This design was run with modified .lib files in place of the original ASAP7 PDK's. Gate delays, capacitances and power were changed (see the excerpt below), so these are not the results of the original ASAP7. The PDK's .lef, .gds and wire RC files are unchanged.

File: src/rtl/booth_datapath_pkg.sv
// Shared definitions for the radix-2 Booth multiplier datapath: default width,
// control-vector bit positions for the c0..c6 strobes, and the c3 encoding.
package booth_datapath_pkg;

   localparam int W_DEF     = 8;
   localparam int CNT_W_DEF = $clog2(W_DEF);

   localparam int C0_BIT = 0;
   localparam int C1_BIT = 1;
   localparam int C2_BIT = 2;
   localparam int C3_BIT = 3;
   localparam int C4_BIT = 4;
   localparam int C5_BIT = 5;
   localparam int C6_BIT = 6;
   localparam int NUM_CTRL = 7;

   typedef enum logic {
      OP_ADD = 1'b0,
      OP_SUB = 1'b1
   } op_e;

endpackage

File: src/rtl/booth_addsub.sv
// N-bit ripple-carry adder/subtractor: s = a + b (sub=0) or a - b (sub=1),
// computed as a + (b ^ {N{sub}}) + sub with the final carry discarded.
module booth_addsub #(
   parameter int N = 9
) (
   input  logic [N-1:0] a,
   input  logic [N-1:0] b,
   input  logic         sub,
   output logic [N-1:0] s
);

   logic [N-1:0] b_x;

   assign b_x = b ^ {N{sub}};

   always_comb begin
      logic carry;
      s     = '0;
      carry = sub;
      // NOTE: blocking assignments here are intentional; carry must ripple
      // from bit to bit within a single evaluation of this block.
      for (int i = 0; i < N; i++) begin
         s[i]  = a[i] ^ b_x[i] ^ carry;
         carry = (a[i] & b_x[i]) | (carry & (a[i] ^ b_x[i]));
      end
   end

endmodule

File: src/rtl/booth_datapath.sv
// Radix-2 Booth multiplier datapath: operand, accumulator and counter registers
// driven by the control unit's c0..c6 strobes, with status bits returned to it.
module booth_datapath
   import booth_datapath_pkg::*;
#(
   parameter int W     = W_DEF,
   parameter int CNT_W = $clog2(W)
) (
   input  logic           clk,
   input  logic           rst_b,
   input  logic           c0,
   input  logic           c1,
   input  logic           c2,
   input  logic           c3,
   input  logic           c4,
   input  logic           c5,
   input  logic           c6,
   input  logic [W-1:0]   mcand,
   input  logic [W-1:0]   mplier,
   output logic           q0,
   output logic           q_1,
   output logic           count7,
   output logic [W-1:0]   outbus,
   output logic [2*W-1:0] product
);

   logic [NUM_CTRL-1:0] ctrl;
   logic [W:0]          a_q, a_d, sum;
   logic [W-1:0]        q_q, q_d, m_q, m_d, outbus_q, outbus_d;
   logic                qm1_q, qm1_d;
   logic [CNT_W-1:0]    cnt_q, cnt_d;
   logic                do_add, do_shift, sub;

   assign ctrl = {c6, c5, c4, c3, c2, c1, c0};

   // The decision cycle (c1) never lets the datapath move.
   assign do_add   = ctrl[C2_BIT] & ~ctrl[C1_BIT];
   assign do_shift = ctrl[C4_BIT] & ~ctrl[C1_BIT];
   assign sub      = (op_e'(ctrl[C3_BIT]) == OP_SUB);

   // A carries one extra sign bit so -2^(W-1) * -2^(W-1) cannot overflow.
   booth_addsub #(.N(W + 1)) u_addsub (
      .a   (a_q),
      .b   ({m_q[W-1], m_q}),
      .sub (sub),
      .s   (sum)
   );

   always_comb begin
      // NOTE: every _d gets its hold value first so no path leaves it
      // unassigned, which would otherwise infer a latch.
      a_d      = a_q;
      q_d      = q_q;
      m_d      = m_q;
      qm1_d    = qm1_q;
      cnt_d    = cnt_q;
      outbus_d = outbus_q;

      if (ctrl[C0_BIT]) begin
         a_d   = '0;
         q_d   = mplier;
         m_d   = mcand;
         qm1_d = 1'b0;
         cnt_d = '0;
      end else if (do_add) begin
         a_d = sum;
      end else if (do_shift) begin
         {a_d, q_d, qm1_d} = {a_q[W], a_q, q_q};
         cnt_d             = cnt_q + CNT_W'(1);
      end

      // Output bus loads independently of the A/Q/cnt update; low half wins.
      if (ctrl[C6_BIT]) begin
         outbus_d = q_q;
      end else if (ctrl[C5_BIT]) begin
         outbus_d = a_q[W-1:0];
      end
   end

   always_ff @(posedge clk) begin
      // NOTE: state registers use non-blocking assignments so all flops
      // update together from the values sampled at the edge.
      if (!rst_b) begin
         a_q      <= '0;
         q_q      <= '0;
         m_q      <= '0;
         qm1_q    <= 1'b0;
         cnt_q    <= '0;
         outbus_q <= '0;
      end else begin
         a_q      <= a_d;
         q_q      <= q_d;
         m_q      <= m_d;
         qm1_q    <= qm1_d;
         cnt_q    <= cnt_d;
         outbus_q <= outbus_d;
      end
   end

   assign q0      = q_q[0];
   assign q_1     = qm1_q;
   assign count7  = (cnt_q == CNT_W'(W - 1));
   assign outbus  = outbus_q;
   assign product = {a_q[W-1:0], q_q};

endmodule
File: config.mk
export PLATFORM = asap7
export DESIGN_NAME = booth_datapath
export DESIGN_NICKNAME = d
export VERILOG_FILES = /design/src/rtl/booth_datapath_pkg.sv /design/src/rtl/booth_addsub.sv /design/src/rtl/booth_datapath.sv
export SDC_FILE = /design/constraint.sdc
export NUM_CORES = 1
export LEC_CHECK = 0
export BUFFER_PORTS_ARGS = -buffer_cell BUFx2_ASAP7_75t_R
export CORE_MARGIN = 2
export CORE_UTILIZATION = 55
export CORNER = TC
export CTS_CLUSTER_DIAMETER = 20
export DETAILED_ROUTE_END_ITERATION = 8
export PLACE_DENSITY = 0.88
export SYNTH_ARGS = -nofsm -noshare
export SYNTH_HDL_FRONTEND = slang
export SYNTH_SLANG_ARGS = --single-unit
export TC_NLDM_LIB_FILES = /design/modified/asap7sc7p5t_AO_RVT_TT_nldm_211120.lib /design/modified/asap7sc7p5t_INVBUF_RVT_TT_nldm_220122.lib /design/modified/asap7sc7p5t_OA_RVT_TT_nldm_211120.lib /design/modified/asap7sc7p5t_SIMPLE_RVT_TT_nldm_211120.lib /design/modified/asap7sc7p5t_SEQ_RVT_TT_nldm_220123.lib
File: constraint.sdc
# times in ps, capacitances in fF
create_clock -name clk -period 1510 [get_ports clk]
set_clock_uncertainty 20 [all_clocks]
set_input_delay 151 -clock clk [delete_from_list [all_inputs] [get_ports clk]]
set_output_delay 151 -clock clk [all_outputs]
set_load 2 [all_outputs]
File: asap7_excerpts/config.mk
# Excerpt of asap7/config.mk
# The design's config.mk overrides what is set with ?=.
export DONT_USE_CELLS          = *x1p*_ASAP7* *xp*_ASAP7*
export DONT_USE_CELLS          += SDF* ICG*
export PLACE_DENSITY ?= 0.60
export MIN_ROUTING_LAYER       ?= M2
export MIN_CLK_ROUTING_LAYER   ?= M4
export MAX_ROUTING_LAYER       ?= M7
File: asap7_excerpts/tech.lef
# Excerpt of asap7/lef/asap7_tech_1x_201209.lef
LAYER M2
  TYPE ROUTING ;
  DIRECTION HORIZONTAL ;
  WIDTH 0.018 ;
  PITCH 0.045 0.036 ;
END M2
LAYER M3
  TYPE ROUTING ;
  DIRECTION VERTICAL ;
  PITCH 0.036 ;
  WIDTH 0.018 ;
END M3
LAYER M4
  TYPE ROUTING ;
  DIRECTION HORIZONTAL ;
  PITCH 0.048 ;
  WIDTH 0.024 ;
END M4
LAYER M5
  TYPE ROUTING ;
  DIRECTION VERTICAL ;
  PITCH 0.048 ;
  WIDTH 0.024 ;
END M5
LAYER M6
  TYPE ROUTING ;
  DIRECTION HORIZONTAL ;
  PITCH 0.064 ;
  WIDTH 0.032 ;
END M6
LAYER M7
  TYPE ROUTING ;
  DIRECTION VERTICAL ;
  PITCH 0.064 ;
  WIDTH 0.032 ;
  TYPE ROUTING ;
  DIRECTION VERTICAL ;
END M7
# Excerpt of asap7/lef/asap7sc7p5t_28_R_1x_220121a.lef
SITE asap7sc7p5t
  CLASS CORE ;
  SIZE 0.054 BY 0.270 ;
END asap7sc7p5t
File: asap7_excerpts/setRC.tcl
# Excerpt of asap7/setRC.tcl
# kohm/um and fF/um, for estimates until the routed wires are extracted.
set_layer_rc -layer M2 -resistance 4.62311E-02 -capacitance 1.84542E-01
set_layer_rc -layer M3 -resistance 3.63251E-02 -capacitance 1.53955E-01
set_layer_rc -layer M4 -resistance 2.03083E-02 -capacitance 1.89434E-01
set_layer_rc -layer M5 -resistance 1.93005E-02 -capacitance 1.71593E-01
set_layer_rc -layer M6 -resistance 1.18619E-02 -capacitance 1.76146E-01
set_layer_rc -layer M7 -resistance 1.25311E-02 -capacitance 1.47030E-01
set_wire_rc -signal -resistance 3.23151E-02 -capacitance 1.73323E-01
set_wire_rc -clock -resistance 5.13971E-02 -capacitance 1.44549E-01
File: asap7_excerpts/modified/cells.lib
/* modified .lib: these are not the original PDK's values */
/* An excerpt, not the whole library; the values are the modified ones that the flow read. Cells:
   for some kinds of gate, the type with the most instances after synthesis of run 1. Some cells of
   the worst setup path after layout of run 1 are included. Some of that path's arcs have their
   delay table, with only the index points near the path's slews and loads. Where several tables fit
   an arc's edges, the slowest sets its delay; tables that set no delay on this path are left out.
   Further tables are examples, with their first few index points only. Units and nominal
   conditions, the same in each file, are given once. Other cells, attributes and tables are
   omitted. */
/* /design/modified/asap7sc7p5t_AO_RVT_TT_nldm_211120.lib (modified) */
library (asap7sc7p5t_AO_RVT_TT_nldm_211120) {
  delay_model : table_lookup;
  capacitive_load_unit (1,ff);
  leakage_power_unit : "1pW";
  time_unit : "1ps";
  voltage_unit : "1V";
  nom_voltage : 0.7;
  lu_table_template (delay_template_7x7_x1) {
    variable_1 : input_net_transition;
    variable_2 : total_output_net_capacitance;
  }
  cell (AO21x1_ASAP7_75t_R) {
    area : 0.08748;
    leakage_power () {
      value : 76.4398;
    }
    pin (Y) {
      direction : output;
      function : "(A1 * A2) + (B)";
    }
    pin (A1) {
      direction : input;
      capacitance : 0.400338;
      rise_capacitance : 0.400338;
      fall_capacitance : 0.394185;
    }
    pin (A2) {
      direction : input;
      capacitance : 0.410414;
      rise_capacitance : 0.410414;
      fall_capacitance : 0.410119;
    }
    pin (B) {
      direction : input;
      capacitance : 0.410931;
      rise_capacitance : 0.406447;
      fall_capacitance : 0.410931;
    }
  }
  cell (AOI21x1_ASAP7_75t_R) {
    area : 0.11664;
    pin (Y) {
      direction : output;
      function : "(!A1 * !B) + (!A2 * !B)";
      timing () {
        related_pin : "A2";
        timing_sense : negative_unate;
        timing_type : combinational;
        cell_rise (delay_template_7x7_x1) {
          index_1 ("10, 20");
          index_2 ("0.36, 0.72, 1.44");
          values ( \
            "17.5526, 19.9945, 24.9206", \
            "21.4469, 24.28, 29.5319" \
          );
        }
      }
    }
    pin (A1) {
      direction : input;
      capacitance : 0.801014;
      rise_capacitance : 0.791158;
      fall_capacitance : 0.801014;
    }
    pin (A2) {
      direction : input;
      capacitance : 0.693568;
      rise_capacitance : 0.693568;
      fall_capacitance : 0.692975;
    }
    pin (B) {
      direction : input;
      capacitance : 0.816746;
      rise_capacitance : 0.816746;
      fall_capacitance : 0.815328;
    }
  }
}
/* /design/modified/asap7sc7p5t_INVBUF_RVT_TT_nldm_220122.lib (modified) */
library (asap7sc7p5t_INVBUF_RVT_TT_nldm_211120) {
  lu_table_template (delay_template_7x7_x1) {
    variable_1 : input_net_transition;
    variable_2 : total_output_net_capacitance;
  }
  power_lut_template (power_template_7x7_x1) {
    variable_1 : input_transition_time;
    variable_2 : total_output_net_capacitance;
  }
  cell (BUFx2_ASAP7_75t_R) {
    area : 0.0729;
    leakage_power () {
      value : 53.2061;
    }
    pin (Y) {
      direction : output;
      function : "A";
      timing () {
        related_pin : "A";
        timing_sense : positive_unate;
        timing_type : combinational;
        cell_fall (delay_template_7x7_x1) {
          index_1 ("5, 10");
          index_2 ("2.88, 5.76, 11.52, 23.04");
          values ( \
            "18.9356, 23.5668, 32.0837, 48.6585", \
            "20.4377, 25.0695, 33.5868, 50.1919" \
          );
        }
      }
      internal_power () {
        related_pin : "A";
        rise_power (power_template_7x7_x1) {
          index_1 ("5, 10, 20");
          index_2 ("1.44, 2.88");
          values ( \
            "0.128607, 0.134757", \
            "0.12591, 0.131549", \
            "0.120295, 0.123895" \
          );
        }
      }
    }
    pin (A) {
      direction : input;
      capacitance : 0.539622;
      rise_capacitance : 0.539622;
      fall_capacitance : 0.539572;
    }
  }
  cell (INVx1_ASAP7_75t_R) {
    area : 0.04374;
    leakage_power () {
      value : 21.9983;
    }
    pin (Y) {
      direction : output;
      function : "!A";
      timing () {
        related_pin : "A";
        timing_sense : negative_unate;
        timing_type : combinational;
        cell_fall (delay_template_7x7_x1) {
          index_1 ("20, 40");
          index_2 ("0.72, 1.44, 2.88");
          values ( \
            "13.9464, 18.4565, 25.3943", \
            "18.3112, 24.5952, 33.9248" \
          );
        }
      }
    }
    pin (A) {
      direction : input;
      capacitance : 0.681921;
      rise_capacitance : 0.681921;
      fall_capacitance : 0.681612;
    }
  }
}
/* /design/modified/asap7sc7p5t_OA_RVT_TT_nldm_211120.lib (modified) */
library (asap7sc7p5t_OA_RVT_TT_nldm_211120) {
  lu_table_template (delay_template_7x7_x1) {
    variable_1 : input_net_transition;
    variable_2 : total_output_net_capacitance;
  }
  cell (OA211x2_ASAP7_75t_R) {
    area : 0.11664;
    leakage_power () {
      value : 63.3784;
    }
    pin (Y) {
      direction : output;
      function : "(A1 * B * C) + (A2 * B * C)";
    }
    pin (A1) {
      direction : input;
      capacitance : 0.390474;
      rise_capacitance : 0.386498;
      fall_capacitance : 0.390474;
    }
    pin (A2) {
      direction : input;
      capacitance : 0.413526;
      rise_capacitance : 0.413321;
      fall_capacitance : 0.413526;
    }
    pin (B) {
      direction : input;
      capacitance : 0.31505;
      rise_capacitance : 0.31505;
      fall_capacitance : 0.310039;
    }
    pin (C) {
      direction : input;
      capacitance : 0.323563;
      rise_capacitance : 0.323563;
      fall_capacitance : 0.316685;
    }
  }
  cell (OA21x2_ASAP7_75t_R) {
    area : 0.10206;
    pin (Y) {
      direction : output;
      function : "(A1 * B) + (A2 * B)";
      timing () {
        related_pin : "A1";
        timing_sense : positive_unate;
        timing_type : combinational;
        cell_rise (delay_template_7x7_x1) {
          index_1 ("20, 40, 80");
          index_2 ("1.44, 2.88, 5.76");
          values ( \
            "43.9498, 50.1029, 60.9603", \
            "53.4152, 59.7014, 70.5296", \
            "66.4561, 72.9113, 83.8522" \
          );
        }
      }
    }
    pin (A1) {
      direction : input;
      capacitance : 0.443747;
      rise_capacitance : 0.437716;
      fall_capacitance : 0.443747;
    }
    pin (A2) {
      direction : input;
      capacitance : 0.467913;
      rise_capacitance : 0.467139;
      fall_capacitance : 0.467913;
    }
    pin (B) {
      direction : input;
      capacitance : 0.458123;
      rise_capacitance : 0.458123;
      fall_capacitance : 0.452089;
    }
  }
}
/* /design/modified/asap7sc7p5t_SIMPLE_RVT_TT_nldm_211120.lib (modified) */
library (asap7sc7p5t_SIMPLE_RVT_TT_nldm_211120) {
  lu_table_template (delay_template_7x7_x1) {
    variable_1 : input_net_transition;
    variable_2 : total_output_net_capacitance;
  }
  power_lut_template (power_template_7x7_x1) {
    variable_1 : input_transition_time;
    variable_2 : total_output_net_capacitance;
  }
  cell (AND2x2_ASAP7_75t_R) {
    area : 0.08748;
    leakage_power () {
      value : 85.378;
    }
    pin (Y) {
      direction : output;
      function : "(A * B)";
      timing () {
        related_pin : "A";
        timing_sense : positive_unate;
        timing_type : combinational;
        cell_rise (delay_template_7x7_x1) {
          index_1 ("5, 10, 20");
          index_2 ("1.44, 2.88, 5.76");
          values ( \
            "18.8367, 22.3102, 28.3451", \
            "20.0109, 23.4739, 29.532", \
            "22.2488, 25.7058, 31.7484" \
          );
        }
      }
    }
    pin (A) {
      direction : input;
      capacitance : 0.449493;
      rise_capacitance : 0.449493;
      fall_capacitance : 0.437196;
    }
    pin (B) {
      direction : input;
      capacitance : 0.489479;
      rise_capacitance : 0.489203;
      fall_capacitance : 0.489479;
    }
  }
  cell (FAx1_ASAP7_75t_R) {
    area : 0.20412;
    leakage_power () {
      value : 161.264;
    }
    pin (CON) {
      direction : output;
      function : "(!A * !B) + (!A * !CI) + (!B * !CI)";
      timing () {
        related_pin : "B";
        timing_sense : negative_unate;
        timing_type : combinational;
        when : "(!A * CI)";
        cell_rise (delay_template_7x7_x1) {
          index_1 ("20, 40, 80");
          index_2 ("0.72, 1.44");
          values ( \
            "22.9058, 28.263", \
            "28.5712, 34.0239", \
            "37.1892, 44.3952" \
          );
        }
      }
    }
    pin (SN) {
      direction : output;
      function : "(A * B * !CI) + (A * !B * CI) + (!A * B * CI) + (!A * !B * !CI)";
    }
    pin (A) {
      direction : input;
      capacitance : 1.58946;
      rise_capacitance : 1.58626;
      fall_capacitance : 1.58946;
    }
    pin (B) {
      direction : input;
      capacitance : 1.73714;
      rise_capacitance : 1.7364;
      fall_capacitance : 1.73714;
    }
    pin (CI) {
      direction : input;
      capacitance : 1.30018;
      rise_capacitance : 1.2983;
      fall_capacitance : 1.30018;
    }
  }
  cell (NAND2x1_ASAP7_75t_R) {
    area : 0.08748;
    leakage_power () {
      value : 57.4784;
    }
    pin (Y) {
      direction : output;
      function : "(!A) + (!B)";
      timing () {
        related_pin : "B";
        timing_sense : negative_unate;
        timing_type : combinational;
        cell_rise (delay_template_7x7_x1) {
          index_1 ("20, 40");
          index_2 ("0.72, 1.44");
          values ( \
            "20.4949, 25.841", \
            "27.3749, 34.6689" \
          );
        }
      }
      internal_power () {
        related_pin : "B";
        rise_power (power_template_7x7_x1) {
          index_1 ("5, 10, 20");
          index_2 ("0.72, 1.44");
          values ( \
            "0.180322, 0.187495", \
            "0.173228, 0.178848", \
            "0.166211, 0.170487" \
          );
        }
      }
    }
    pin (A) {
      direction : input;
      capacitance : 1.0892;
      rise_capacitance : 1.0892;
      fall_capacitance : 1.04937;
    }
    pin (B) {
      direction : input;
      capacitance : 1.08936;
      rise_capacitance : 1.08773;
      fall_capacitance : 1.08936;
    }
  }
  cell (OR3x1_ASAP7_75t_R) {
    area : 0.08748;
    leakage_power () {
      value : 68.1627;
    }
    pin (Y) {
      direction : output;
      function : "(A) + (B) + (C)";
      timing () {
        related_pin : "A";
        timing_sense : positive_unate;
        timing_type : combinational;
        cell_rise (delay_template_7x7_x1) {
          index_1 ("5, 10, 20");
          index_2 ("0.72, 1.44");
          values ( \
            "15.1674, 18.6561", \
            "17.0777, 20.5598", \
            "20.3552, 23.8457" \
          );
        }
      }
    }
    pin (A) {
      direction : input;
      capacitance : 0.573764;
      rise_capacitance : 0.573764;
      fall_capacitance : 0.57173;
    }
    pin (B) {
      direction : input;
      capacitance : 0.53647;
      rise_capacitance : 0.525491;
      fall_capacitance : 0.53647;
    }
    pin (C) {
      direction : input;
      capacitance : 0.536748;
      rise_capacitance : 0.524744;
      fall_capacitance : 0.536748;
    }
  }
  cell (XNOR2x2_ASAP7_75t_R) {
    area : 0.16038;
    leakage_power () {
      value : 106.442;
    }
    pin (Y) {
      direction : output;
      function : "(A * B) + (!A * !B)";
      timing () {
        related_pin : "A";
        timing_sense : negative_unate;
        timing_type : combinational;
        when : "!B";
        cell_fall (delay_template_7x7_x1) {
          index_1 ("40, 80");
          index_2 ("1.44, 2.88");
          values ( \
            "44.4963, 48.2254", \
            "51.217, 54.932" \
          );
        }
      }
    }
    pin (A) {
      direction : input;
      capacitance : 1.06992;
      rise_capacitance : 1.06523;
      fall_capacitance : 1.06992;
    }
    pin (B) {
      direction : input;
      capacitance : 1.03438;
      rise_capacitance : 1.03438;
      fall_capacitance : 0.919347;
    }
  }
}
/* /design/modified/asap7sc7p5t_SEQ_RVT_TT_nldm_220123.lib (modified) */
library (asap7sc7p5t_SEQ_RVT_TT_nldm_220123) {
  lu_table_template (delay_template_7x7) {
    variable_1 : input_net_transition;
    variable_2 : total_output_net_capacitance;
  }
  power_lut_template (passive_power_template_7x1) {
    variable_1 : input_transition_time;
  }
  cell (DFFHQNx1_ASAP7_75t_R) {
    area : 0.2916;
    leakage_power () {
      value : 174.6;
    }
    pin (QN) {
      direction : output;
      function : "IQN";
      timing () {
        related_pin : "CLK";
        timing_sense : non_unate;
        timing_type : rising_edge;
        cell_rise (delay_template_7x7) {
          index_1 ("5, 10");
          index_2 ("0.72, 1.44, 2.88");
          values ( \
            "58.1381, 64.1805, 74.0217", \
            "60.278, 66.3272, 76.1705" \
          );
        }
      }
    }
    pin (CLK) {
      direction : input;
      capacitance : 0.50322;
      rise_capacitance : 0.502935;
      fall_capacitance : 0.50322;
      internal_power () {
        when : "(!D * !QN)";
        fall_power (passive_power_template_7x1) {
          index_1 ("5, 10");
          values ( \
            "0.568099, 0.564701" \
          );
        }
      }
    }
    pin (D) {
      direction : input;
      capacitance : 0.592351;
      rise_capacitance : 0.592351;
      fall_capacitance : 0.589048;
    }
    ff (IQN,IQNN) {
      clocked_on : "CLK";
      next_state : "!D";
    }
  }
}
(results with the modified .lib)
# Cells and area after synthesis of run 1, for the excerpt's cell types
synth_cells_by_type:
  columns: ["lib_cell", "n", "total_area_um2"]
  rows:
  - ["DFFHQNx1", 37, 10.789]
  - ["NAND2x1", 36, 3.149]
  - ["BUFx2", 33, 2.406]
  - ["INVx1", 33, 1.443]
  - ["AND2x2", 20, 1.750]
  - ["OA211x2", 19, 2.216]
  - ["AO21x1", 10, 0.875]
  - ["XNOR2x2", 8, 1.283]
  - ["FAx1", 7, 1.429]
  - ["OR3x1", 7, 0.612]
  - ["AOI21x1", 6, 0.700]
  - ["OA21x2", 4, 0.408]
  - ["types not in the excerpt (13)", 41, 4.520]
  - ["total", 261, 31.580]

# Worst setup path after layout of run 1, arc by arc
# Extracted parasitics: loads include the wires, and delays are computed at the effective capacitance, not at the whole load.
layout_path_start:
  path_type: "input port to flip-flop"
  input_arrival_ps: 151.0
layout_path_arcs:
  columns: ["lib_cell", "arc", "edges", "wire_delay_in_ps", "input_transition_ps", "output_load_fF", "arc_delay_ps"]
  rows:
  - ["BUFx2", "A->Y", "fall->fall", 0.1, 0.2, 8.14, 25.3]
  - ["NAND2x1", "B->Y", "fall->rise", 0.8, 29.5, 0.55, 22.3]
  - ["OA21x2", "B->Y", "rise->rise", 0.0, 34.4, 1.78, 49.3]
  - ["FAx1", "B->CON", "rise->fall", 0.1, 25.2, 1.39, 23.7]
  - ["FAx1", "CI->CON", "fall->rise", 0.1, 34.3, 0.71, 25.1]
  - ["INVx1", "A->Y", "rise->fall", 0.0, 35.0, 1.80, 25.2]
  - ["FAx1", "B->CON", "fall->rise", 0.2, 28.7, 0.73, 25.4]
  - ["INVx1", "A->Y", "rise->fall", 0.0, 34.2, 1.36, 22.1]
  - ["FAx1", "CI->CON", "fall->rise", 0.1, 24.1, 0.74, 22.4]
  - ["INVx1", "A->Y", "rise->fall", 0.0, 34.2, 1.43, 22.7]
  - ["FAx1", "CI->CON", "fall->rise", 0.1, 24.8, 0.71, 22.4]
  - ["INVx1", "A->Y", "rise->fall", 0.0, 33.9, 1.34, 21.9]
  - ["FAx1", "CI->CON", "fall->rise", 0.1, 23.8, 0.71, 22.1]
  - ["INVx1", "A->Y", "rise->fall", 0.0, 34.1, 2.01, 26.1]
  - ["FAx1", "B->CON", "fall->rise", 0.2, 30.2, 1.38, 30.7]
  - ["XNOR2x2", "A->Y", "rise->fall", 0.2, 42.6, 1.40, 44.8]
  - ["AOI21x1", "A2->Y", "fall->rise", 0.1, 12.2, 0.52, 19.5]
  - ["OA21x2", "A1->Y", "rise->rise", 0.0, 33.3, 0.71, 47.1]
layout_path_end:
  t_arrival_ps: 651.1
  required_ps: 1522.4
  setup_slack_ps: 871.3

(results with the modified .lib)
==> key figures, run 1 <==
Outcome
  – Status: complete, no violations

Placement
  – Setup slack at placement: 811 ps
  – Post-DP Area: 33.9 um^2
  – Hpwl dp: 488 um
  – Port bufs: 51
  – Gpl congestion: 0.537

Timing
  – Period utilization: 42.3%
  – Rel. slew slack: 56.7%
  – Worst setup margin: 871 ps
  – Setup_tns: 0 ps
  – RSZ-0062 raised after global routing: no
  – Worst-Margin Slew: 138 ps
  – Final Hold Viols: 0
  – Tmin final: 639 ps
  – Final setup viols: 0
  – Max Slew Vio Count: 0
  – F_max: 1570 MHz

Worst setup path
  – Crit-path most repeated cell: FAx1
  – Register-to-register path setup slack: 897 ps
  – Crit Path Class: in -> reg
  – CP top delay family: adder cells
  – Required time of the critical path: 1522 ps
  – CP max-delay cell: OA21x2
  – Worst path bufs/invs: 6
  – Crit-path max FO: 8
  – Reg2reg path depth: 17
  – R2R Path Start: m_q[0]$_SDFFE_PN0P_
  – R2R Path End: a_q[8]$_SDFFE_PP0P_
  – Crit path arrival time: 651 ps
  – CP startpoint kind: input port
  – Slowest cell delay on critical path: 49 ps
  – CP Capture Type: register
  – Crit-path cells: BUFx2 -> NAND2x1 -> OA21x2 -> FAx1 -> FAx1 -> INVx1 -> FAx1 -> INVx1 -> FAx1 -> INVx1 -> FAx1 -> INVx1 -> FAx1 -> INVx1 -> FAx1 -> XNOR2x2 -> AOI21x1 -> OA21x2

Clocking
  – Num CTS Buffers: 5
  – Clk slew on worst S/H paths: 35 ps
  – CTS resizes: 0
  – CTS tree: done
  – Max Root-Sink Buffers: 2
  – Number of post-CTS setup repair buffers: 0
  – Depth of the CTS H-tree: 2
  – Cts hold-fix bufs: 0
  – Worst-skew pair later-pin latency: 49 ps
  – Root Driver: BUFx2
  – Clock sinks: 37

Die
  – Core Area: 54.7 um^2
  – Die X-Extent: 11.6 um
  – Initial Util: 57.7%
  – Vert. Die Dim: 11.6 um
  – Rows: 27
  – Die ar.: 134 um^2
  – I/O pin cnt: 52

Hold path
  – Hold Crit Class: reg -> reg
  – Hold depth: 2
  – Hold path start: cnt_q[1]$_SDFFE_PP0P_
  – Hold EP: cnt_q[1]$_SDFFE_PP0P_

Synth
  – Syn Area/Cell: 0.121 um^2
  – Ys Warns: 1
  – Sequential area share after synthesis: 34.2%
  – Synthesized Nets: 293
  – Unique masters post-synth: 25
  – Seq cells post-synth: 37
  – Mapped Area: 31.6 um^2
  – Cells after synthesis: 261

Final layout
  – Most frequent cells in the layout: BUFx2 (56), DFFHQNx1 (37), NAND2x1 (36)
  – Diode count: 0
  – Commonest non-fill, non-tap cell in the layout: BUFx2
  – Nets: 312
  – Area growth from synthesis to layout: 9.19%
  – Fraction of layout cells with a size suffix above 1: 41.6%
  – Post-route cell area: 34.5 um^2

Power and ir drop
  – Power Density: 1730 nW/um^2
  – Leak: 16.3 nW
  – Max IR drop VDD: 384 uV

Drt
  – WL/cell: 1.80 um
  – Vias: 2127
  – DRC Markers: 0
  – WL final: 603 um
  – Initial DRC Count: 83
  – Post-DR vias/cell: 6.35
  – DRT Pass-1 Iters: 3
  – Post-DRT Antenna Nets: 0

Global route
  – Total grt overflow: 0
  – Vias in the first global route: 2001
  – First-pass GRT wire length: 980 um
  – Largest net degree at the start of global routing: 27
  – Total track usage: 5.60%

Job
  – Max cap viols: 0
Yosys cell counts:
cell type	count	area, um^2
BUFx2	33	2.41
DFFHQNx1	37	10.8
AND3x1	11	0.962
NAND2x2	1	0.146
BUFx5	1	0.117
OR3x1	7	0.612
OA21x2	4	0.408
BUFx3	4	0.350
INVx4	2	0.175
AOI21x1	6	0.700
OR5x1	1	0.117
OAI21x1	1	0.117
XOR2x2	2	0.321
XNOR2x2	8	1.28
BUFx6f	1	0.146
AO221x1	5	0.729
INVx1	33	1.44
AND2x2	20	1.75
NAND2x1	36	3.15
AO21x1	10	0.875
AO32x1	9	1.05
AOI211x1	1	0.175
OA211x2	19	2.22
FAx1	7	1.43
INVx2	2	0.117
state kept, by name, summed over array words and instances, names as in the netlist:
register and count:
q_q 8, m_q 8, q_1 1, cnt_q 3
outbus 8, a_q 9
logic make-up after synthesis:
logic type               count (synthesis)  synth area share, %
adder cells (fa/ha/maj)                  7                 4.52
AO/OA/AOI/OAI                           55                 19.9
flip-flops                              37                 34.2
AND/OR/NAND/NOR                         76                 21.3
XOR/XNOR                                10                 5.08
buffers and inverters                   76                 15.1
how the worst max path moves through the flow:
stage,from,to,slack [ps],depth (start not counted)
3_5_place_dp,c3,a_q[8]$_SDFFE_PP0P_,811,18
6_report,c3,a_q[8]$_SDFFE_PP0P_,871,18
3_3_place_gp,c3,a_q[8]$_SDFFE_PP0P_,821,18
5_1_grt,c3,a_q[8]$_SDFFE_PP0P_,850,18
2_1_floorplan,c3,a_q[8]$_SDFFE_PP0P_,841,18
4_1_cts,c3,a_q[8]$_SDFFE_PP0P_,869,18
power by group:
part           internal (mW)  switching (mW)  leakage, nW
Clock                0.00346          0.0113        0.265
Combinational        0.00577         0.00730         9.73
Sequential            0.0304         0.00158         6.30
tightest hold or removal path, stage by stage (launching register included):
cell and delay, ps:
DFFHQNx1 74, OAI21x1 18, AND3x1 19
per-layer routing:
metal | wire (um) | global-route usage [%] | vias to the layer above | part of all wire (%)
M7 | 0 | 0 | - | 0
M6 | 0 | 0 | 0 | 0
M5 | 46 | 2.76 | 0 | 7.6
M4 | 55 | 2.10 | 47 | 9.1
M3 | 296 | 11.3 | 136 | 49
M2 | 204 | 11.2 | 1089 | 34
M1 | - | - | 855 | -
final cells by class:
class | instances | area, um^2
sequential | 37 | 10.8
tap | 54 | 1.57
timing repair buffer | 51 | 3.72
clock buffer | 5 | 0.365
multi-input combinational | 148 | 16.0
clock inverter | 3 | 0.262
inverter | 37 | 1.74
fill | 306 | 20.2
through the flow:
step                util (%)  cells  total power, mW  hold slack, ps
floorplan                  -    261           0.0444            64.3
CTS                     63.0    335           0.0601            66.7
global placement        61.9    327           0.0462            66.9
detailed placement      61.9    327           0.0464            68.6
finish                  63.0    335           0.0598            66.1
global route            63.0    335           0.0619            70.4
Note: power is estimated with default switching activity, not from simulation.
==> run 2, diff against run 1 <==
--- a/config.mk
+++ b/config.mk
@@ -5,13 +5,14 @@
 export SDC_FILE = /design/constraint.sdc
 export NUM_CORES = 1
 export LEC_CHECK = 0
+export ABC_AREA = 1
 export BUFFER_PORTS_ARGS = -buffer_cell BUFx2_ASAP7_75t_R
 export CORE_MARGIN = 2
 export CORE_UTILIZATION = 55
 export CORNER = TC
 export CTS_CLUSTER_DIAMETER = 20
 export DETAILED_ROUTE_END_ITERATION = 8
-export PLACE_DENSITY = 0.88
+export PLACE_DENSITY = 0.87
 export SYNTH_ARGS = -nofsm -noshare
 export SYNTH_HDL_FRONTEND = slang
 export SYNTH_SLANG_ARGS = --single-unit
==> constraint.sdc (replaced) <==
# times in ps, capacitances in fF
create_clock -name clk -period 610 [get_ports clk]
set_clock_uncertainty 20 [all_clocks]
set_input_delay 61 -clock clk [delete_from_list [all_inputs] [get_ports clk]]
set_output_delay 61 -clock clk [all_outputs]
set_load 2 [all_outputs]
(results with the modified .lib)
==> run 2 against run 1 <==
- hold slack got worse by 61 ps
- utilization increased by 0.60 points
- combinational power increased to 2.6 times the previous value
- register-to-register slack got worse by 880 ps
- largest cell class unchanged
==> key figures, run 2 <==
Clocking
  – Clk slew on worst S/H paths: 35 ps (about the same)
  – Cts hold-fix bufs: 0 (unchanged)
  – Num CTS Buffers: 5 (unchanged)
  – Clock sinks: 37 (unchanged)
  – CTS tree: done
  – Root Driver: BUFx2
  – Depth of the CTS H-tree: 2 (unchanged)
  – Number of post-CTS setup repair buffers: 0 (unchanged)
  – Worst-skew pair later-pin latency: 48 ps (about the same)
  – Max Root-Sink Buffers: 2 (unchanged)

Final layout
  – Area growth from synthesis to layout: 10.0%
  – Most frequent cells in the layout: BUFx2 (56), INVx1 (50), AOI21x1 (37), DFFHQNx1 (37), AND3x1 (29)
  – Fraction of layout cells with a size suffix above 1: 33.1% (-8.5 points)
  – Nets: 351 (+13%)
  – Largest Register: a_q
  – Diode count: 0 (unchanged)
  – Commonest non-fill, non-tap cell in the layout: BUFx2
  – Max reg flops: 9 (unchanged)

Placement
  – Port bufs: 51 (unchanged)
  – Gpl congestion: 0.526 (-2.1%)
  – Hpwl dp: 515 um (+5.5%)
  – Setup slack at placement: 5.79 ps (-805 ps)

Global route
  – Total grt overflow: 0 (unchanged)
  – First-pass GRT wire length: 1040 um (+5.7%)
  – Largest net degree at the start of global routing: 28 (+3.7%)
  – Vias in the first global route: 2186 (+9.2%)
  – Total track usage: 5.68% (+0.077 points)

Worst setup path
  – CP Capture Type: register
  – R2R Path Start: m_q[0]$_SDFFE_PN0P_
  – Crit-path cells: INVx2 -> NOR2x1 -> AO21x1 -> FAx1 -> FAx1 -> INVx1 -> FAx1 -> INVx1 -> FAx1 -> INVx1 -> FAx1 -> INVx1 -> FAx1 -> INVx1 -> FAx1 -> INVx1 -> AND3x1 -> AOI21x1 -> AOI21x1
  – Crit-path most repeated cell: FAx1
  – CP top delay family: adder cells
  – Required time of the critical path: 621 ps (-902 ps)
  – CP max-delay cell: DFFHQNx1
  – CP startpoint kind: register
  – Worst path bufs/invs: 7 (+1)
  – Crit path launch: m_q[0]$_SDFFE_PN0P_
  – Crit Path Class: reg -> reg
  – Crit-path max FO: 4 (-4)
  – Slowest cell delay on critical path: 79 ps (+29 ps)
  – Crit path arrival time: 602 ps (-49 ps)

Drt
  – WL final: 630 um (+4.5%)
  – DRC Markers: 0 (unchanged)
  – WL/cell: 1.68 um (-6.9%)
  – Routed wl M4: 80 um (+45%)
  – Vias: 2349 (+10%)
  – DRT Pass-1 Iters: 4 (+1)
  – Post-DRT Antenna Nets: 0 (unchanged)
  – M3 wire len: 299 um (+1.0%)
  – Post-DR vias/cell: 6.25 (-1.6%)
  – DR top layer: M5
  – Initial DRC Count: 41 (-51%)
  – Wl on M2: 227 um (+11%)

Synth
  – Synthesized Nets: 319 (+8.9%)
  – Synth area leaders: DFFHQNx1 (32%), AOI21x1 (13%), AND3x1 (7.4%)
  – Most common cell in the netlist: INVx1
  – Sequential area share after synthesis: 31.5% (-2.6 points)
  – Unique masters post-synth: 28 (+12%)
  – Seq cells post-synth: 37 (unchanged)
  – Synth top area share: 31.5% (-2.6 points)
  – Ys Warns: 1 (unchanged)
  – Mapped Area: 34.2 um^2 (+8.4%)
  – Synth cell count leaders: INVx1 (51), AOI21x1 (37), DFFHQNx1 (37)
  – Post-synth top flop: DFFHQNx1
  – Synth area leader: DFFHQNx1
  – Cells after synthesis: 287 (+10%)
  – Syn Area/Cell: 0.119 um^2 (-1.4%)
  – Fraction of registers with async set or reset after synthesis: 0% (unchanged)

Hold path
  – Hold Crit Class: in -> reg
  – Hold path start: rst_b

Die
  – I/O pin cnt: 52 (unchanged)
  – Core Area: 59.2 um^2 (+8.2%)
  – Die X-Extent: 11.9 um (+2.7%)
  – Rows: 28 (+3.7%)
  – Initial Util: 57.8% (+0.12 points)
  – Die ar.: 141 um^2 (+5.5%)
  – Vert. Die Dim: 11.9 um (+2.7%)

Power and ir drop
  – Leak: 18.2 nW (+12%)
  – Max IR drop VDD: 1210 uV (+220%)
  – Power Density: 3850 nW/um^2 (+120%)

Timing
  – Rel. slew slack: 20.9% (-36 points)
  – WHS: 5.21 ps (-60.8 ps)
  – RSZ-0062 raised after global routing: yes
  – Max Slew Vio Count: 0 (unchanged)
  – Final setup viols: 0 (unchanged)
  – Worst-Margin Slew: 253 ps (+115 ps)
  – F_max: 1690 MHz
  – Period utilization: 96.9%
  – Final Hold Viols: 0 (unchanged)
  – Tmin final: 591 ps
  – Worst setup margin: 19.0 ps (-852 ps)

Outcome
  – Status: complete, no violations

Job
  – Max cap viols: 0 (unchanged)
[run 2: cell types whose count changed after synthesis, moves of 17 or more]
cell     delta
BUFx2      -17
AND3x1     +18
AOI21x1    +31
INVx1      +18
NAND2x1    -24
OA211x2    -19
[run 2: cell type report]
| class | instances | area (um^2) |
|---|---|---|
| fill | 314 | 21.5 |
| multi-input combinational | 164 | 18.1 |
| sequential | 37 | 10.8 |
| timing repair buffer | 52 | 3.81 |
| inverter | 59 | 2.77 |
| tap | 56 | 1.63 |
| clock buffer | 5 | 0.365 |
| clock inverter | 3 | 0.204 |
[run 2: report_power, final]
group          leakage, nW  internal [mW]  switching (mW)
combinational         11.7         0.0129          0.0208
sequential            6.28         0.0744         0.00222
clock                0.221        0.00786          0.0269
total                 18.2         0.0952          0.0500
[run 2: final timing paths]
kind                         endpoint  slack (ps)  depth (start not counted)
setup / recovery  a_q[7]$_SDFFE_PP0P_          19                         19
hold / removal    q_q[6]$_SDFFE_PN0P_           5                          2
setup reg to reg  a_q[7]$_SDFFE_PP0P_          19                         19
hold reg to reg      q_1$_SDFFE_PP0P_          66                          1
[run 2: worst reg2reg max path: stages (launching register included)]
cell and delay (ps):
DFFHQNx1 79, INVx2 22, NOR2x1 19, AO21x1 37, FAx1 24, FAx1 25, INVx1 27, FAx1 27
INVx1 24, FAx1 23, INVx1 23, FAx1 22, INVx1 23, FAx1 22, INVx1 24, FAx1 43
INVx1 18, AND3x1 26, AOI21x1 17, AOI21x1 29
[run 2: repair_timing]
item,in CTS,in global routing
resized for setup,1,0
setup endpoints to repair,1,2
pin swaps,0,3
[run 2: per-stage QoR]
stage	cells	total power [mW]	util, %	TNS (ps)	instance area, um^2
global placement	368	0.113	62.6	0	37.1
CTS	376	0.145	63.6	0	37.7
global route	376	0.150	63.6	-9.99	37.7
floorplan	287	0.109	-	0	34.2
finish	376	0.145	63.6	0	37.7
detailed placement	368	0.114	62.6	0	37.1
[run 2: cells by family (layout without fill, tap and decap cells)]
kind of cell / count (synthesis) / after routing / synth area share, %
compound gates: 68 / 68 / 23.3
xor+xnor: 9 / 9 / 4.26
fa+ha+maj: 7 / 7 / 4.17
buf+inv: 86 / 119 / 15.6
flops: 37 / 37 / 31.5
simple gates: 80 / 80 / 21.1
[run 2: per-layer routing]
metal  up-vias  global-route usage (%)
M7           -                       0
M3         137                    11.2
M2        1246                    12.2
M5           0                    1.83
M4          25                    2.47
M1         941                       -
M6           0                       0
==> run 3, diff against run 2 <==
--- a/config.mk
+++ b/config.mk
@@ -12,8 +12,10 @@
 export CORNER = TC
 export CTS_CLUSTER_DIAMETER = 20
 export DETAILED_ROUTE_END_ITERATION = 8
-export PLACE_DENSITY = 0.87
+export PLACE_DENSITY = 0.88
 export SYNTH_ARGS = -nofsm -noshare
 export SYNTH_HDL_FRONTEND = slang
+export SYNTH_HIERARCHICAL = 1
+export SYNTH_MINIMUM_KEEP_SIZE = 0
 export SYNTH_SLANG_ARGS = --single-unit
 export TC_NLDM_LIB_FILES = /design/modified/asap7sc7p5t_AO_RVT_TT_nldm_211120.lib /design/modified/asap7sc7p5t_INVBUF_RVT_TT_nldm_220122.lib /design/modified/asap7sc7p5t_OA_RVT_TT_nldm_211120.lib /design/modified/asap7sc7p5t_SIMPLE_RVT_TT_nldm_211120.lib /design/modified/asap7sc7p5t_SEQ_RVT_TT_nldm_220123.lib
(results with the modified .lib)
==> run 3 against run 2 <==
- global-route usage rose by 0.19 points
- worst setup slack improved by 7.4 ps
- synthesized cell count fell by 2.8%
- utilization rose by 1.2 points
- sequential share of layout area rose by 0.067 points
- cell area fell by 0.23%
- critical path depth did not move
- routed wire length rose by 1.4%
- cell count fell by 0.27%
- highest routed layer unchanged
- via count barely moved
- hold slack improved by 15 ps
- fmax rose by 1.3%
==> key figures, run 3 <==
Outcome
  – Status: complete, no violations

Global route
  – Grt M4 use: 2.53% (+0.056 points)
  – Vias in the first global route: 2103 (-3.8%)
  – GR Util M2: 13.0% (+0.83 points)
  – First-pass GRT wire length: 1050 um (+0.97%)
  – Largest net degree at the start of global routing: 31 (+11%)
  – Total track usage: 5.87% (+0.19 points)
  – Global Route M3 Usage: 10.8% (-0.37 points)
  – Total grt overflow: 0 (unchanged)
  – GR peak layer: M2

Die
  – Initial Util: 57.1% (-0.69 points)
  – Core Area: 58.0 um^2 (-2.1%)
  – Rows: 28 (unchanged)
  – Die ar.: 138 um^2 (-2.2%)
  – Vert. Die Dim: 11.8 um (-1.1%)
  – I/O pin cnt: 52 (unchanged)
  – Die X-Extent: 11.8 um (-1.1%)

Worst setup path
  – Slowest cell delay on critical path: 73 ps (-6 ps)
  – CP Capture Type: register
  – CP top delay family: adder cells
  – R2R Path Start: m_q[0]$_SDFFE_PN0P_
  – Crit path launch: m_q[0]$_SDFFE_PN0P_
  – CP startpoint kind: register
  – Crit path arrival time: 596 ps (-6 ps)
  – Crit-path max FO: 3 (-1)
  – Crit-path cells: INVx2 -> AND2x2 -> AOI21x1 -> FAx1 -> FAx1 -> INVx1 -> FAx1 -> INVx1 -> FAx1 -> INVx1 -> FAx1 -> INVx1 -> FAx1 -> INVx1 -> FAx1 -> XOR2x2 -> XOR2x1 -> AND3x1 -> OA21x2
  – Crit Path Class: reg -> reg
  – Crit-path most repeated cell: FAx1
  – Required time of the critical path: 622 ps (+2 ps)
  – Worst path bufs/invs: 6 (-1)
  – CP max-delay cell: DFFHQNx1

Drt
  – Initial DRC Count: 43 (+4.9%)
  – DRC Markers: 0 (unchanged)
  – WL/cell: 1.70 um (+1.7%)
  – Post-DR vias/cell: 6.27 (+0.35%)
  – WL final: 639 um (+1.4%)
  – Post-DRT Antenna Nets: 0 (unchanged)
  – DRT Pass-1 Iters: 4 (unchanged)
  – Vias: 2351 (+0.085%)

Synth
  – Seq cells post-synth: 37 (unchanged)
  – Post-synth top flop: DFFHQNx1
  – Synth area leader: DFFHQNx1
  – Unique masters post-synth: 26 (-7.1%)
  – Ys Warns: 33 (+32)
  – Sequential area share after synthesis: 32.6% (+1.1 points)
  – Synthesized Nets: 311 (-2.5%)
  – Cells after synthesis: 279 (-2.8%)
  – Syn Area/Cell: 0.119 um^2 (-0.46%)
  – Synth top area share: 32.6% (+1.1 points)
  – Synth cell count leaders: INVx1 (54), DFFHQNx1 (37), AOI21x1 (30)
  – Fraction of registers with async set or reset after synthesis: 0% (unchanged)
  – Most common cell in the netlist: INVx1
  – Synth area leaders: DFFHQNx1 (33%), AOI21x1 (11%), INVx1 (7.1%)
  – Mapped Area: 33.1 um^2 (-3.2%)

Timing
  – Tmin final: 584 ps (-7.36 ps)
  – Worst setup margin: 26.3 ps (+7.36 ps)
  – Final Hold Viols: 0 (unchanged)
  – Worst-Margin Slew: 215 ps (-38.1 ps)
  – Period utilization: 95.7% (-1.2 points)
  – F_max: 1710 MHz (+1.3%)
  – Max Slew Vio Count: 0 (unchanged)
  – RSZ-0062 raised after global routing: no
  – Final setup viols: 0 (unchanged)
  – Rel. slew slack: 32.8% (+12 points)

Final layout
  – Fraction of layout cells with a size suffix above 1: 37.6% (+4.5 points)
  – Largest Register: a_q
  – Max reg flops: 9 (unchanged)
  – Fill cells: 303 (-3.5%)
  – Commonest non-fill, non-tap cell in the layout: BUFx2
  – Final Util: 64.8% (+1.2 points)
  – Diode count: 0 (unchanged)
  – Nets: 351 (unchanged)
  – Most frequent cells in the layout: BUFx2 (57), INVx1 (52), DFFHQNx1 (37)
  – Area growth from synthesis to layout: 13.4%

Clocking
  – Max Root-Sink Buffers: 2 (unchanged)
  – CTS tree: done
  – Num CTS Buffers: 5 (unchanged)
  – Cts hold-fix bufs: 0 (unchanged)
  – Root Driver: BUFx2
  – Worst-skew pair later-pin latency: 46 ps (-2 ps)
  – Clk slew on worst S/H paths: 31 ps (-4 ps)
  – Depth of the CTS H-tree: 2 (unchanged)
  – Clock sinks: 37 (unchanged)

Hold path
  – Hold Crit Class: in -> reg
  – Hold path start: rst_b

Power and ir drop
  – Clk network pwr share: 23.1% (-0.9 points)
  – Leak: 18.2 nW (-0.19%)
  – Sw Share: 32.1% (-2.3 points)
  – Psw: 46.3 uW (-7.3%)
  – Max IR drop VDD: 905 uV (-26%)
  – Seq pwr share: 52.9% (about the same)
  – Power Density: 3840 nW/um^2 (-0.33%)
  – Total power: 144 uW (-0.56%)
  – P_int: 98.0 uW (+3.0%)
  – Comb pwr share: 24.0% (+0.8 points)

Placement
  – Port bufs: 51 (unchanged)
  – Gpl congestion: 0.530 (+0.72%)
  – Setup slack at placement: -13.1 ps (-18.9 ps)
  – Hpwl dp: 517 um (+0.33%)

Job
  – Max cap viols: 0 (unchanged)
-- run 3: changes by cell type after synthesis, moves of 7 or more --
cell / change
AND3x1: -7
OR3x1: +8
XOR2x2: +7
AOI21x1: -7
OA21x2: +11
-- run 3: cell type report --
| type | instances | area, um^2 | area share [%] |
|---|---|---|---|
| clock buffer | 7 | 0.554 | 1.47 |
| inverter | 62 | 2.97 | 7.92 |
| multi-input combinational | 157 | 17.5 | 46.5 |
| sequential | 37 | 10.8 | 28.7 |
| tap | 56 | 1.63 | 4.35 |
| timing repair buffer | 56 | 4.16 | 11.1 |
-- run 3: metrics by stage --
step / std cells / hold WS [ps] / cell area (um^2) / TNS (ps)
2_1_floorplan: 279 / 60.3 / 33.1 / 0
3_3_place_gp: 367 / 61.4 / 36.9 / 0
3_5_place_dp: 367 / 63.0 / 36.9 / -13.1
4_1_cts: 375 / 19.7 / 37.6 / 0
5_1_grt: 375 / 18.2 / 37.6 / 0
6_report: 375 / 20.5 / 37.6 / 0
-- run 3: cell families after synthesis --
| group | synth area share, % |
|---|---|
| DFF | 32.6 |
| AOI/OAI and AO/OA | 23.2 |
| buffers and inverters | 14.7 |
| and+or+nand+nor | 19.4 |
| adders and majority gates | 4.31 |
| xor gates and xnor gates | 5.90 |
-- run 3: worst paths after layout --
kind | end | cells past startpoint | slack [ps]
min reg2reg | q_q[1]$_SDFFE_PN0P_ | 2 | 62
min | q_q[0]$_SDFFE_PN0P_ | 2 | 21
max reg2reg | a_q[8]$_SDFFE_PP0P_ | 19 | 26
max | a_q[8]$_SDFFE_PP0P_ | 19 | 26
-- run 3: metal layers --
layer | routed length [um] | vias up
M7 | 0 | -
M6 | 0 | 0
M5 | 34 | 0
M4 | 66 | 36
M3 | 292 | 162
M2 | 244 | 1226
M1 | - | 927
-- run 3: timing repair --
action	CTS	global route
hold endpoints to repair	0	0
pin swaps	2	8
setup buffers	1	0
endpoints found under the setup margin	1	2
resized for setup	1	0
-- run 3: power by group through the flow --
stage,combinational [mW],sequential (mW),clock [mW]
CTS,0.0347,0.0764,0.0334
floorplan,0.0280,0.0792,0
global placement,0.0339,0.0794,0
detailed placement,0.0344,0.0794,0
finish,0.0346,0.0764,0.0333
global route,0.0367,0.0766,0.0352
